**src/rtl/alu_mc_if.sv**
```systemverilog
// alu_mc_if: issue/result bundle between the control unit and alu_mc.
//   start, ctrl, op1, op2 : issue request, operation code and operands
//   busy, done            : iterative-op in progress / one-cycle completion pulse
//   out, zero, ovf, err   : registered result and its flags
interface alu_mc_if #(
    parameter int L_DATA = 16
);
    logic              start;
    logic [3:0]        ctrl;
    logic [L_DATA-1:0] op1;
    logic [L_DATA-1:0] op2;
    logic              busy;
    logic              done;
    logic [L_DATA-1:0] out;
    logic              zero;
    logic              ovf;
    logic              err;

    modport master (
        output start, ctrl, op1, op2,
        input  busy, done, out, zero, ovf, err
    );

    modport slave (
        input  start, ctrl, op1, op2,
        output busy, done, out, zero, ovf, err
    );
endinterface

```
**src/rtl/alu_mc.sv**
```systemverilog
// alu_mc: multi-cycle ALU. Single-cycle ops (add/sub/or/and/xor/slt/sltu)
// complete one edge after issue; shifts take shamt cycles (one bit per edge)
// and multiply takes L_DATA cycles of shift-add.
//   clock  : sole clock, rising edge
//   resetn : synchronous active-low reset, aborts any running operation
//   bus    : alu_mc_if slave modport (start/ctrl/op1/op2 in,
//            busy/done/out/zero/ovf/err out)
module alu_mc #(
    parameter int L_DATA = 16
) (
    input  logic     clock,
    input  logic     resetn,
    alu_mc_if.slave  bus
);
    localparam int SH_W = $clog2(L_DATA);
    localparam int CW   = SH_W + 1;
    localparam int MSB  = L_DATA - 1;
    localparam logic [CW-1:0] MUL_STEPS = CW'(L_DATA);
    localparam logic [CW-1:0] CNT_ONE   = {{(CW-1){1'b0}}, 1'b1};

    localparam logic [3:0] OP_ADD  = 4'd0;
    localparam logic [3:0] OP_SUB  = 4'd1;
    localparam logic [3:0] OP_OR   = 4'd2;
    localparam logic [3:0] OP_AND  = 4'd3;
    localparam logic [3:0] OP_SHR  = 4'd4;
    localparam logic [3:0] OP_SHL  = 4'd5;
    localparam logic [3:0] OP_SLT  = 4'd6;
    localparam logic [3:0] OP_MUL  = 4'd7;
    localparam logic [3:0] OP_XOR  = 4'd8;
    localparam logic [3:0] OP_SRA  = 4'd9;
    localparam logic [3:0] OP_SLTU = 4'd10;

    typedef enum logic [0:0] {IDLE = 1'b0, EXEC = 1'b1} state_t;

    state_t              state_r, state_s;
    logic [3:0]          ctrl_r, ctrl_s;
    logic [CW-1:0]       cnt_r, cnt_s;
    logic [L_DATA-1:0]   a_r, a_s;          // shift register / multiplicand
    logic [2*L_DATA-1:0] prod_r, prod_s;    // {partial sum, multiplier}
    logic [L_DATA-1:0]   out_r, out_s;
    logic                zero_r, zero_s;
    logic                ovf_r, ovf_s;
    logic                err_r, err_s;
    logic                done_r, done_s;

    logic [L_DATA-1:0]   res1_s;
    logic                ovf1_s;
    logic                err1_s;
    logic                is_shift_s;
    logic [SH_W-1:0]     shamt_s;
    logic [L_DATA-1:0]   sh_next_s;
    logic [L_DATA:0]     sum_s;
    logic [2*L_DATA-1:0] prod_next_s;

    assign is_shift_s = (bus.ctrl == OP_SHR) || (bus.ctrl == OP_SHL) || (bus.ctrl == OP_SRA);
    assign shamt_s    = bus.op2[SH_W-1:0];

    // Single-cycle result from the live operands (used only on the accept edge).
    // A shift by zero simply passes op1 through.
    always_comb begin
        res1_s = {L_DATA{1'b0}};
        ovf1_s = 1'b0;
        err1_s = 1'b0;
        case (bus.ctrl)
            OP_ADD: begin
                res1_s = bus.op1 + bus.op2;
                ovf1_s = (bus.op1[MSB] == bus.op2[MSB]) && (res1_s[MSB] != bus.op1[MSB]);
            end
            OP_SUB: begin
                res1_s = bus.op1 - bus.op2;
                ovf1_s = (bus.op1[MSB] != bus.op2[MSB]) && (res1_s[MSB] != bus.op1[MSB]);
            end
            OP_OR:   res1_s = bus.op1 | bus.op2;
            OP_AND:  res1_s = bus.op1 & bus.op2;
            OP_XOR:  res1_s = bus.op1 ^ bus.op2;
            OP_SLT:  res1_s = {{(L_DATA-1){1'b0}}, ($signed(bus.op1) < $signed(bus.op2))};
            OP_SLTU: res1_s = {{(L_DATA-1){1'b0}}, (bus.op1 < bus.op2)};
            OP_SHR, OP_SHL, OP_SRA: res1_s = bus.op1;
            OP_MUL:  res1_s = {L_DATA{1'b0}};
            default: begin
                res1_s = {L_DATA{1'b0}};
                err1_s = 1'b1;
            end
        endcase
    end

    // One iteration step: single-bit shift of a_r, and one shift-add multiply step.
    always_comb begin
        case (ctrl_r)
            OP_SHR:  sh_next_s = {1'b0, a_r[MSB:1]};
            OP_SHL:  sh_next_s = {a_r[MSB-1:0], 1'b0};
            OP_SRA:  sh_next_s = {a_r[MSB], a_r[MSB:1]};
            default: sh_next_s = a_r;
        endcase
        if (prod_r[0]) begin
            sum_s = {1'b0, prod_r[2*L_DATA-1:L_DATA]} + {1'b0, a_r};
        end else begin
            sum_s = {1'b0, prod_r[2*L_DATA-1:L_DATA]};
        end
        prod_next_s = {sum_s, prod_r[L_DATA-1:1]};
    end

    // Next-state and result logic for the IDLE/EXEC controller.
    always_comb begin
        state_s = state_r;
        ctrl_s  = ctrl_r;
        cnt_s   = cnt_r;
        a_s     = a_r;
        prod_s  = prod_r;
        out_s   = out_r;
        zero_s  = zero_r;
        ovf_s   = ovf_r;
        err_s   = err_r;
        done_s  = 1'b0;
        case (state_r)
            IDLE: begin
                if (bus.start) begin
                    ctrl_s = bus.ctrl;
                    a_s    = bus.op1;
                    prod_s = {{L_DATA{1'b0}}, bus.op2};
                    if (is_shift_s && (shamt_s != {SH_W{1'b0}})) begin
                        cnt_s   = {1'b0, shamt_s};
                        state_s = EXEC;
                    end else if (bus.ctrl == OP_MUL) begin
                        cnt_s   = MUL_STEPS;
                        state_s = EXEC;
                    end else begin
                        out_s  = res1_s;
                        zero_s = (res1_s == {L_DATA{1'b0}});
                        ovf_s  = ovf1_s;
                        err_s  = err1_s;
                        done_s = 1'b1;
                    end
                end else begin
                    state_s = IDLE;
                end
            end
            EXEC: begin
                a_s    = sh_next_s;
                prod_s = prod_next_s;
                cnt_s  = cnt_r - CNT_ONE;
                if (cnt_r == CNT_ONE) begin
                    if (ctrl_r == OP_MUL) begin
                        out_s = prod_next_s[L_DATA-1:0];
                        ovf_s = (prod_next_s[2*L_DATA-1:L_DATA] != {L_DATA{1'b0}});
                    end else begin
                        out_s = sh_next_s;
                        ovf_s = 1'b0;
                    end
                    zero_s  = (out_s == {L_DATA{1'b0}});
                    err_s   = 1'b0;
                    done_s  = 1'b1;
                    state_s = IDLE;
                end else begin
                    state_s = EXEC;
                end
            end
            default: state_s = IDLE;
        endcase
    end

    // State and result registers with synchronous active-low reset.
    always_ff @(posedge clock) begin
        if (!resetn) begin
            state_r <= IDLE;
            ctrl_r  <= 4'd0;
            cnt_r   <= {CW{1'b0}};
            a_r     <= {L_DATA{1'b0}};
            prod_r  <= {(2*L_DATA){1'b0}};
            out_r   <= {L_DATA{1'b0}};
            zero_r  <= 1'b1;
            ovf_r   <= 1'b0;
            err_r   <= 1'b0;
            done_r  <= 1'b0;
        end else begin
            state_r <= state_s;
            ctrl_r  <= ctrl_s;
            cnt_r   <= cnt_s;
            a_r     <= a_s;
            prod_r  <= prod_s;
            out_r   <= out_s;
            zero_r  <= zero_s;
            ovf_r   <= ovf_s;
            err_r   <= err_s;
            done_r  <= done_s;
        end
    end

    assign bus.busy = (state_r == EXEC);
    assign bus.done = done_r;
    assign bus.out  = out_r;
    assign bus.zero = zero_r;
    assign bus.ovf  = ovf_r;
    assign bus.err  = err_r;
endmodule

```
**src/flat_wrapper.sv**
```systemverilog
// flat-port wrapper written by rule: the top's interface ports become plain ports
module alu_mc_flat 
#(
    parameter int L_DATA = 16
)
  (clock, resetn, bus_start, bus_ctrl, bus_op1, bus_op2, bus_busy, bus_done, bus_out, bus_zero, bus_ovf, bus_err);
  alu_mc_if #(.L_DATA(L_DATA)) bus_i ();
  input  logic clock;
  input  logic resetn;
  input wire logic [$bits(bus_i.start)-1:0] bus_start;
  input wire logic [$bits(bus_i.ctrl)-1:0] bus_ctrl;
  input wire logic [$bits(bus_i.op1)-1:0] bus_op1;
  input wire logic [$bits(bus_i.op2)-1:0] bus_op2;
  output wire logic [$bits(bus_i.busy)-1:0] bus_busy;
  output wire logic [$bits(bus_i.done)-1:0] bus_done;
  output wire logic [$bits(bus_i.out)-1:0] bus_out;
  output wire logic [$bits(bus_i.zero)-1:0] bus_zero;
  output wire logic [$bits(bus_i.ovf)-1:0] bus_ovf;
  output wire logic [$bits(bus_i.err)-1:0] bus_err;
  assign bus_i.start = bus_start;
  assign bus_i.ctrl = bus_ctrl;
  assign bus_i.op1 = bus_op1;
  assign bus_i.op2 = bus_op2;
  assign bus_busy = bus_i.busy;
  assign bus_done = bus_i.done;
  assign bus_out = bus_i.out;
  assign bus_zero = bus_i.zero;
  assign bus_ovf = bus_i.ovf;
  assign bus_err = bus_i.err;
  alu_mc #(.L_DATA(L_DATA)) u_core (.clock(clock), .resetn(resetn), .bus(bus_i));
endmodule
```
**config.mk**
```make
export PLATFORM = asap7
export DESIGN_NAME = alu_mc_flat
export DESIGN_NICKNAME = d
export VERILOG_FILES = /design/src/rtl/alu_mc_if.sv /design/src/rtl/alu_mc.sv /design/src/flat_wrapper.sv
export SDC_FILE = /design/constraint.sdc
export NUM_CORES = 1
export LEC_CHECK = 0
export ABC_CLOCK_PERIOD_IN_PS = 510
export BUFFER_PORTS_ARGS = -buffer_cell BUFx2_ASAP7_75t_R
export CAP_MARGIN = 20
export CORE_MARGIN = 1
export CORE_UTILIZATION = 45
export CORNER = BC
export DETAILED_ROUTE_END_ITERATION = 12
export SYNTH_ARGS = -nofsm -noshare
export SYNTH_HDL_FRONTEND = slang
export SYNTH_SLANG_ARGS = --single-unit
export TNS_END_PERCENT = 1
```
**constraint.sdc**
```tcl
# times in ps, capacitances in fF
create_clock -name clock -period 510 [get_ports clock]
set_clock_uncertainty 20 [all_clocks]
set_input_delay 127.5 -clock clock [delete_from_list [all_inputs] [get_ports clock]]
set_output_delay 127.5 -clock clock [all_outputs]
set_load 1 [all_outputs]
```
==> flow_metrics.tcl, run 1 <==
set metrics [dict create \
    cpMaxStageDelayCell "OR5x1" \
    synthFlopType "DFFHQNx1" \
    tritoncts.num_buffers 9 \
    setup_crit_path_kind "in2reg" \
    synth_most_common_cell "INVx1" \
    gp_routability_congestion 0.596 \
    first_iter_violations 316 \
    fin_ws_ps 73.0 \
    relSlewSlack_pct 46.8 \
    clockBufferDepth 2 \
    globalRouteTotalUtil_pct 11.0 \
    syn-instance-count 1147 \
    timing.final.max_slew_violations 0 \
    drc 0 \
    average_footprint_of_a_synthesized_cell_sq_um 0.114 \
    worstSkewPairLatency_ps 50 \
    grt_max_degree 83 \
    synth_cell_type_count 45 \
    antenna_violating_nets_post_route 0 \
    first_global_vias 9333 \
    cts_root_buffer_type "BUFx4" \
    synthArstFlopShare_pct 0 \
    hold_path_class "reg2reg" \
    peakVddDrop_mv 2.31 \
    clk_transition_reported_paths_ps 19 \
    post_cts_setup_driven_buffer_insertion_count 0 \
    design.final.nets 1182 \
    core-area_sq_um 284 \
    firstDrtPassIters 4 \
    post_route_cell_area_sq_um 136 \
    cp.arrival_ps 457 \
    setup_repair_after_global_routing_missed_its_margin "no" \
    avgRoutedWirePerCell_microns 2.65 \
    cts_repair_resize_count 0 \
    setup.worst_path.end_class "flip-flop" \
    setup.worst_path.start_class "input pin" \
    fin_cells 1268 \
    max-cap-violations 0 \
    die_w_microns 19.0 \
    cellLeakagePower_nw 90.4 \
    rows 62 \
    internal_power_mw 0.549 \
    tns_ps 0 \
    switching_power_summed_over_all_nets_mw 0.278 \
    route.final.wire_length_microns 3360 \
    run_status "completed" \
    power.density_mw_per_mm2 6090 \
    cts.htree.levels 3 \
    slowest_delay_ps 35 \
    synth_seq_cells 78 \
    viasPerCell 8.53 \
    crit_share_post_route_pct 85.7 \
    route.vias.total 10812 \
    yosys_warning_count 1 \
    yosysTopAreaCell "DFFHQNx1" \
    placedCellCount 1252 \
    synth.yosys.seq_area_share_pct 17.4 \
    wire_length_of_the_first_global_routing_pass_microns 5060 \
    clock-sinks 78 \
    timing.critical_path.cells "BUFx2 -> INVx1 -> OR3x1 -> AO221x1 -> AND3x1 -> AOI221x1 -> OR3x1 -> AO21x1 -> AND2x2 -> FAx1 -> INVx1 -> AO221x1 -> INVx1 -> OA21x2 -> OA211x2 -> NAND3x1 -> OR5x1 -> AOI21x1" \
    post_synth_main_area_contributors "DFFHQNx1 17%, OA211x2 6.8%, AO21x1 5.8%" \
    antenna-diode-count 0 \
    comb_power_share_pct 38.9 \
    power.share.clock_pct 28.0 \
    hold_viol_final 0 \
    starting_density_of_the_core_pct 46.0 \
    post_dp_cell_area_sq_um 133 \
    tritoncts_clock_tree "done" \
    synth_top_area_share_pct 17.4 \
    cp_data_required_time_ps 530 \
    die_area_sq_um 362 \
    syn2layout_area_growth_pct 4.04 \
    worst-slew-pin-transition_ps 170 \
    drive_above_1_share_pct 42.9 \
    cpMostUsedCell "INVx1" \
    synth_area_sq_um 131 \
    place.port_buffers 59 \
    most_numerous_cell_types_in_the_synthesized_netlist "106 x INVx1, 96 x BUFx2, 86 x AO21x1, 78 x DFFHQNx1, 77 x NAND2x1" \
    ctsHoldBuffers 0 \
    report.final.setup_viol 0 \
    finalHoldWorstSlack_ps 20.2 \
    total_nets_after_synthesis 1190 \
    power_frac_seq_pct 33.2 \
    fp.dieH_microns 19.0 \
    crit_path_max_fanout 10 \
    post-place-ws_ps 21.1 \
    max_freq_ghz 2.29 \
    globalRoute.totalOverflow 0 \
    power.switching_fraction_pct 33.6 \
    detailedPlacementHpwl_microns 2510 \
    layout_min_cycle_time_ps 437 \
    floorplan.io_pins 60 \
]
==> cell type report <==
class	instances	area, sq um
fill	1555	148
clock inverter	1	0.102
tap	124	3.62
sequential	78	22.8
timing repair buffer	85	6.69
inverter	106	4.65
clock buffer	15	2.65
multi-input combinational	859	95.3
==> metrics by stage <==
stage | util (%) | total power [mW]
CTS | 47.8 | 0.827
global placement | 46.9 | 0.602
floorplan | - | 0.558
finish | 47.8 | 0.827
global route | 47.8 | 0.848
detailed placement | 46.9 | 0.602
==> placed cells by master, fill, tap and decap left out, drive strengths merged <==
cell and n:
AO21 87, OR2 63, XNOR2 24, OA21 60
AOI211 27, AO31 3, NOR2 30, OR4 21
OR5 7, OAI21 28, NAND2 77, NOR3 2
AO221 17, MAJ 28, AOI221 7, AND4 16
DFFHQN 78, AO32 23, AND5 3, OA31 3
AND3 47, XOR2 30, OAI22 4, AO222 2
AND2 77, INV 107, OA22 21, FA 4
AO211 1, OA221 1, OR3 29, AOI22 3
AO22 9, AOI21 23, BUF 100, OA211 76
NAND3 6
==> cell families after synthesis <==
kind of cell	Yosys count	share of synthesized area [%]
simple gates	378	26.7
flops	78	17.4
xor+xnor	54	6.67
compound gates	395	36.3
fa+ha+maj	32	3.44
buf+inv	210	9.54
==> routing by layer <==
| metal | up-vias | routed length [microns] | global-route usage (%) |
|---|---|---|---|
| M1 | 4065 | - | - |
| M2 | 6002 | 1360 | 26.7 |
| M3 | 678 | 1660 | 22.5 |
| M4 | 67 | 267 | 1.47 |
| M5 | 0 | 75 | 2.28 |
| M6 | 0 | 0 | 0 |
| M7 | - | 0 | 0 |
==> power groups by stage <==
| stage | Combinational, mW | Sequential, mW | Clock, mW |
|---|---|---|---|
| after floorplan | 0.288 | 0.270 | 0 |
| after global placement | 0.319 | 0.283 | 0 |
| after detailed placement | 0.319 | 0.283 | 0 |
| after CTS | 0.320 | 0.274 | 0.233 |
| after global routing | 0.334 | 0.275 | 0.239 |
| final | 0.321 | 0.274 | 0.231 |
==> flip-flops by register name, summed over array words and instances, names as in the netlist <==
signal,flops
u_core.prod_r,32
u_core.ctrl_r,4
u_core.bus.err,1
u_core.bus.zero,1
u_core.bus.busy,1
u_core.cnt_r,5
u_core.bus.out,16
u_core.bus.done,1
u_core.a_r,16
u_core.bus.ovf,1
==> critical path, delay by kind of cell <==
family	cells	cell delay [ps]
buffers and inverters	4	47
AND/OR/NAND/NOR	6	134
adder cells (fa/ha/maj)	1	15
AO/OA/AOI/OAI	7	130
==> path summary, 6_finish.rpt <==
kind                                  start                              to  slack [ps]  cells past startpoint
min reg2reg  u_core.prod_r[11]$_SDFFE_PN0P_  u_core.prod_r[10]$_SDFFE_PN0P_          20                      1
max                              bus_op2[0]    u_core.bus.zero$_SDFFE_PN1P_          73                     18
min          u_core.prod_r[11]$_SDFFE_PN0P_  u_core.prod_r[10]$_SDFFE_PN0P_          20                      1
max reg2reg      u_core.a_r[1]$_SDFFE_PN0P_     u_core.bus.ovf$_SDFFE_PN0P_         118                     13
(Power assumes the default switching activity.)
==> run 2, diff against run 1 <==
==> constraint.sdc (replaced) <==
# times in ps, capacitances in fF
create_clock -name clock -period 510 [get_ports clock]
set_clock_uncertainty 20 [all_clocks]
set_input_delay 102 -clock clock [delete_from_list [all_inputs] [get_ports clock]]
set_output_delay 102 -clock clock [all_outputs]
set_load 1 [all_outputs]
==> flow_metrics.tcl, run 2 (same netlist as run 1, synthesis figures left out) <==
set metrics [dict create \
    route.final.wire_length_microns 3300 \
    timing.final.max_slew_violations 0 \
    wire_length_of_the_first_global_routing_pass_microns 5000 \
    ctsHoldBuffers 0 \
    first_iter_violations 343 \
    syn2layout_area_growth_pct 2.58 \
    power.density_mw_per_mm2 5750 \
    antenna-diode-count 0 \
    clock-sinks 78 \
    floorplan.io_pins 60 \
    max_freq_ghz 2.32 \
    run_status "completed" \
    report.final.setup_viol 0 \
    hold_viol_final 0 \
    grt_max_degree 67 \
    setup_repair_after_global_routing_missed_its_margin "no" \
    peakVddDrop_mv 1.86 \
    design.final.nets 1170 \
    tns_ps 0 \
    register_to_register_path_depth 13 \
    top_library_cells_by_usage_in_the_layout_fill_and_taps_aside "105 x INVx1, 86 x AO21x1, 77 x NAND2x1, 77 x DFFHQNx1" \
    finalHoldWorstSlack_ps 23.1 \
    layout.cells.most_common "INVx1" \
    route.vias.total 10689 \
    drc 0 \
    globalRoute.totalOverflow 0 \
    hold_path_class "reg2reg" \
    globalRouteTotalUtil_pct 10.8 \
    m2_routed_length_microns 1350 \
    clk_transition_reported_paths_ps 19 \
    tritoncts_clock_tree "done" \
    cp_data_required_time_ps 529 \
    rows 62 \
    nFillCells 1608 \
    antenna_violating_nets_post_route 0 \
    first_global_vias 9323 \
    setup_crit_path_kind "in2reg" \
    m3_length_microns 1650 \
    worst-slew-pin-transition_ps 205 \
    viasPerCell 8.51 \
    reg2reg_slack_ps 115 \
    post_cts_setup_driven_buffer_insertion_count 0 \
    gp_routability_congestion 0.590 \
    core-area_sq_um 284 \
    starting_density_of_the_core_pct 46.0 \
    tritoncts.num_buffers 9 \
    max_flop_register "u_core.prod_r" \
    clockBufferDepth 2 \
    relSlewSlack_pct 36.0 \
    hold_path.startpoint "u_core.prod_r[11]$_SDFFE_PN0P_" \
    drive_above_1_share_pct 42.3 \
    firstDrtPassIters 4 \
    cp.arrival_ps 450 \
    whs_endpoint "u_core.prod_r[10]$_SDFFE_PN0P_" \
    crit_start "bus_op2[4]" \
    place.port_buffers 59 \
    worstSkewPairLatency_ps 50 \
    m4_wl_post_dr_microns 239 \
    die_area_sq_um 362 \
    crit-reg2reg-launch "u_core.a_r[1]$_SDFFE_PN0P_" \
    largest_register_ff_count 32 \
    layout_min_cycle_time_ps 430 \
    setup.worst_path.start_class "input pin" \
    hold-path-cell-count 1 \
    cellLeakagePower_nw 88.6 \
    cts_root_buffer_type "BUFx4" \
    cts_repair_resize_count 0 \
    crit-reg2reg-capture "u_core.bus.ovf$_SDFFE_PN0P_" \
    crit_share_post_route_pct 84.4 \
    setup.worst_path.end_class "flip-flop" \
    die_w_microns 19.0 \
    crit_path_max_fanout 9 \
    avgRoutedWirePerCell_microns 2.63 \
    detailedPlacementHpwl_microns 2450 \
    cts.htree.levels 3 \
    max-cap-violations 0 \
    fp.dieH_microns 19.0 \
]
==> run 2: metrics by stage <==
stage / std cells / power (mW) / area, sq um / util [%] / worst slack (ps)
6_report: 1256 / 0.770 / 134 / 47.2 / 79.6
2_1_floorplan: 1147 / 0.558 / 131 / - / 48.4
3_3_place_gp: 1240 / 0.598 / 132 / 46.5 / 31.8
5_1_grt: 1256 / 0.791 / 134 / 47.2 / 69.2
4_1_cts: 1256 / 0.771 / 134 / 47.2 / 81.9
3_5_place_dp: 1240 / 0.598 / 132 / 46.5 / 27.1
==> run 2: worst max-delay path by stage <==
stage	end	cells after the start	slack, ps
2_1_floorplan	u_core.bus.zero$_SDFFE_PN1P_	18	48
3_3_place_gp	u_core.bus.zero$_SDFFE_PN1P_	18	32
3_5_place_dp	u_core.bus.zero$_SDFFE_PN1P_	18	27
4_1_cts	u_core.bus.zero$_SDFFE_PN1P_	18	82
5_1_grt	u_core.bus.zero$_SDFFE_PN1P_	18	69
6_report	u_core.bus.zero$_SDFFE_PN1P_	18	80
==> run 2: critical path, cell delays in order <==
cell and delay [ps]:
BUFx2 20, INVx1 24, AO221x1 28, AO221x1 22, AND3x1 29, AOI221x1 14
OR3x1 28, AO21x1 21, AND2x2 18, FAx1 14, INVx1 8, AO221x1 21
INVx1 6, OA21x2 17, OA211x2 21, NAND3x1 8, OR5x1 35, AOI21x1 9
==> run 2: power by group <==
part	switching, mW	internal, mW
Combinational	0.163	0.153
Clock	0.0883	0.0904
Sequential	0.0242	0.251
Total	0.275	0.495
==> run 2: layout make-up <==
class / count / area (sq um) / share of cell area [%]
clock buffers: 13 / 1.74 / 1.30
repair buffers: 73 / 5.53 / 4.13
clock inverters: 3 / 0.277 / 0.207
flip-flops and latches: 78 / 22.8 / 17.0
well taps: 124 / 3.62 / 2.70
inverters: 106 / 4.65 / 3.47
multi-input cells: 859 / 95.3 / 71.2
==> run 2: metal layers <==
layer	track usage (%)	share of wire, %	up-vias
M3	22.3	50	605
M2	26.2	41	5980
M4	1.45	7.2	61
M7	0	0	-
M6	0	0	0
M5	2.20	2.1	0
M1	-	-	4043
==> run 3, diff against run 2 <==
Settings changed: ABC_CLOCK_PERIOD_IN_PS 510 to 410.
Clock period 510 ps to 410 ps, I/O delays scaled along.
==> flow_metrics.tcl, run 3 (same netlist as run 1, synthesis figures left out) <==
set metrics [dict create \
    setup.worst_path.end_class "flip-flop" \
    gp_routability_congestion 0.585 \
    antenna-diode-count 0 \
    rows 62 \
    die_area_sq_um 362 \
    cp.arrival_ps 405 \
    peakVddDrop_mv 2.05 \
    ctsHoldBuffers 0 \
    cts.htree.levels 3 \
    crit-reg2reg-launch "u_core.prod_r[16]$_SDFFE_PN0P_" \
    nFillCells 1572 \
    first_global_vias 9435 \
    m2_routed_length_microns 1290 \
    floorplan.io_pins 60 \
    cp_data_required_time_ps 433 \
    max-cap-violations 0 \
    fp.dieH_microns 19.0 \
    tns_ps 0 \
    run_status "completed" \
    crit-reg2reg-capture "u_core.bus.ovf$_SDFFE_PN0P_" \
    drive_above_1_share_pct 46.3 \
    m3_length_microns 1650 \
    viasPerCell 8.13 \
    globalRouteTotalUtil_pct 10.7 \
    cts_root_buffer_type "BUFx4" \
    hold_path_class "reg2reg" \
    wire_length_of_the_first_global_routing_pass_microns 5040 \
    tritoncts_clock_tree "done" \
    clk_transition_reported_paths_ps 22 \
    register_to_register_path_depth 13 \
    largest_register_ff_count 32 \
    crit_share_post_route_pct 93.4 \
    report.final.setup_viol 0 \
    route.final.wire_length_microns 3280 \
    m4_wl_post_dr_microns 275 \
    place.port_buffers 59 \
    timing.final.max_slew_violations 0 \
    hold_viol_final 0 \
    cts_repair_resize_count 0 \
    firstDrtPassIters 4 \
    hold_path.startpoint "u_core.prod_r[15]$_SDFFE_PN0P_" \
    crit_path_max_fanout 4 \
    cellLeakagePower_nw 94.0 \
    first_iter_violations 247 \
    hold-path-cell-count 1 \
    route.vias.total 10806 \
    placedCellCount 1313 \
    worstSkewPairLatency_ps 50 \
    post_dp_cell_area_sq_um 139 \
    drc 0 \
    avgRoutedWirePerCell_microns 2.47 \
    power.density_mw_per_mm2 6670 \
    whs_endpoint "u_core.prod_r[14]$_SDFFE_PN0P_" \
    max_flop_register "u_core.prod_r" \
    core-area_sq_um 284 \
    globalRoute.totalOverflow 0 \
    top_library_cells_by_usage_in_the_layout_fill_and_taps_aside "100 x INVx1, 86 x AO21x1, 82 x BUFx3" \
    layout.cells.most_common "INVx1" \
    max_freq_ghz 2.61 \
    layout_min_cycle_time_ps 383 \
    worst-slew-pin-transition_ps 185 \
    setup_repair_after_global_routing_missed_its_margin "no" \
    starting_density_of_the_core_pct 46.0 \
    final_util_pct 49.4 \
    grt_max_degree 68 \
    setup.worst_path.start_class "flip-flop" \
    clockBufferDepth 2 \
    tritoncts.num_buffers 9 \
    clock-sinks 78 \
    post_route_cell_area_sq_um 140 \
    antenna_violating_nets_post_route 0 \
    fin_cells 1329 \
    reg2reg_slack_ps 27 \
    syn2layout_area_growth_pct 7.45 \
    relSlewSlack_pct 42.1 \
    detailedPlacementHpwl_microns 2530 \
    die_w_microns 19.0 \
    design.final.nets 1243 \
    setup_crit_path_kind "reg2reg" \
    post_cts_setup_driven_buffer_insertion_count 0 \
]
==> run 3: cell types whose count changed in the layout (fill, tap and decap cells not counted), moves of 3 or more <==
cell / delta
INVx3: +5
INVx1: -5
BUFx3: +68
BUFx6f: +5
INVx2: +3
==> run 3: where the power goes <==
group | leakage (nW) | switching [mW] | internal [mW]
logic | 80.3 | 0.212 | 0.212
registers | 12.7 | 0.0245 | 0.312
clock network | 1.05 | 0.110 | 0.0640
total | 94.0 | 0.347 | 0.589
==> run 3: cell type report <==
type,count,area [sq um],share of cell area (%)
Inverter,106,4.77,3.40
Clock buffer,10,0.991,0.707
Multi-Input combinational cell,859,95.4,68.0
Timing Repair Buffer,146,12.2,8.70
Clock inverter,6,0.467,0.333
Tap cell,124,3.62,2.58
Sequential cell,78,22.8,16.2
==> run 3: per-stage QoR <==
step                hold slack (ps)  total power, mW  worst slack (ps)
floorplan                      19.0            0.696             0.902
global placement               22.8            0.770             -4.30
detailed placement             22.1            0.771             -7.20
CTS                            21.5            0.937              31.5
global route                   23.5            0.963              16.8
finish                         21.4            0.936              27.2
==> run 3: worst max-delay path by stage <==
stage | from | endpoint | slack [ps]
after global routing | u_core.prod_r[16]$_SDFFE_PN0P_ | u_core.bus.ovf$_SDFFE_PN0P_ | 17
final | u_core.prod_r[16]$_SDFFE_PN0P_ | u_core.bus.ovf$_SDFFE_PN0P_ | 27
after CTS | u_core.prod_r[16]$_SDFFE_PN0P_ | u_core.bus.ovf$_SDFFE_PN0P_ | 31
after detailed placement | bus_op2[2] | u_core.bus.zero$_SDFFE_PN1P_ | -7
after global placement | bus_op2[2] | u_core.bus.zero$_SDFFE_PN1P_ | -4
after floorplan | bus_op2[4] | u_core.bus.zero$_SDFFE_PN1P_ | 0.9
==> run 3: layer usage <==
layer	global-route usage, %	part of all wire [%]
M7	0	0
M6	0	0
M5	1.70	1.8
M4	1.23	8.4
M3	22.5	50
M2	26.3	39
==> run 3: critical path, cell delays in order (launching register included) <==
cell and delay, ps:
DFFHQNx1 50, NOR2x1 17, FAx1 26, MAJx2 25
OA221x2 20, OA31x2 24, XNOR2x2 25, NOR2x1 8
XNOR2x2 27, OR5x1 28, OR5x1 34, OR5x1 37
NAND3x1 17, AOI221x1 17
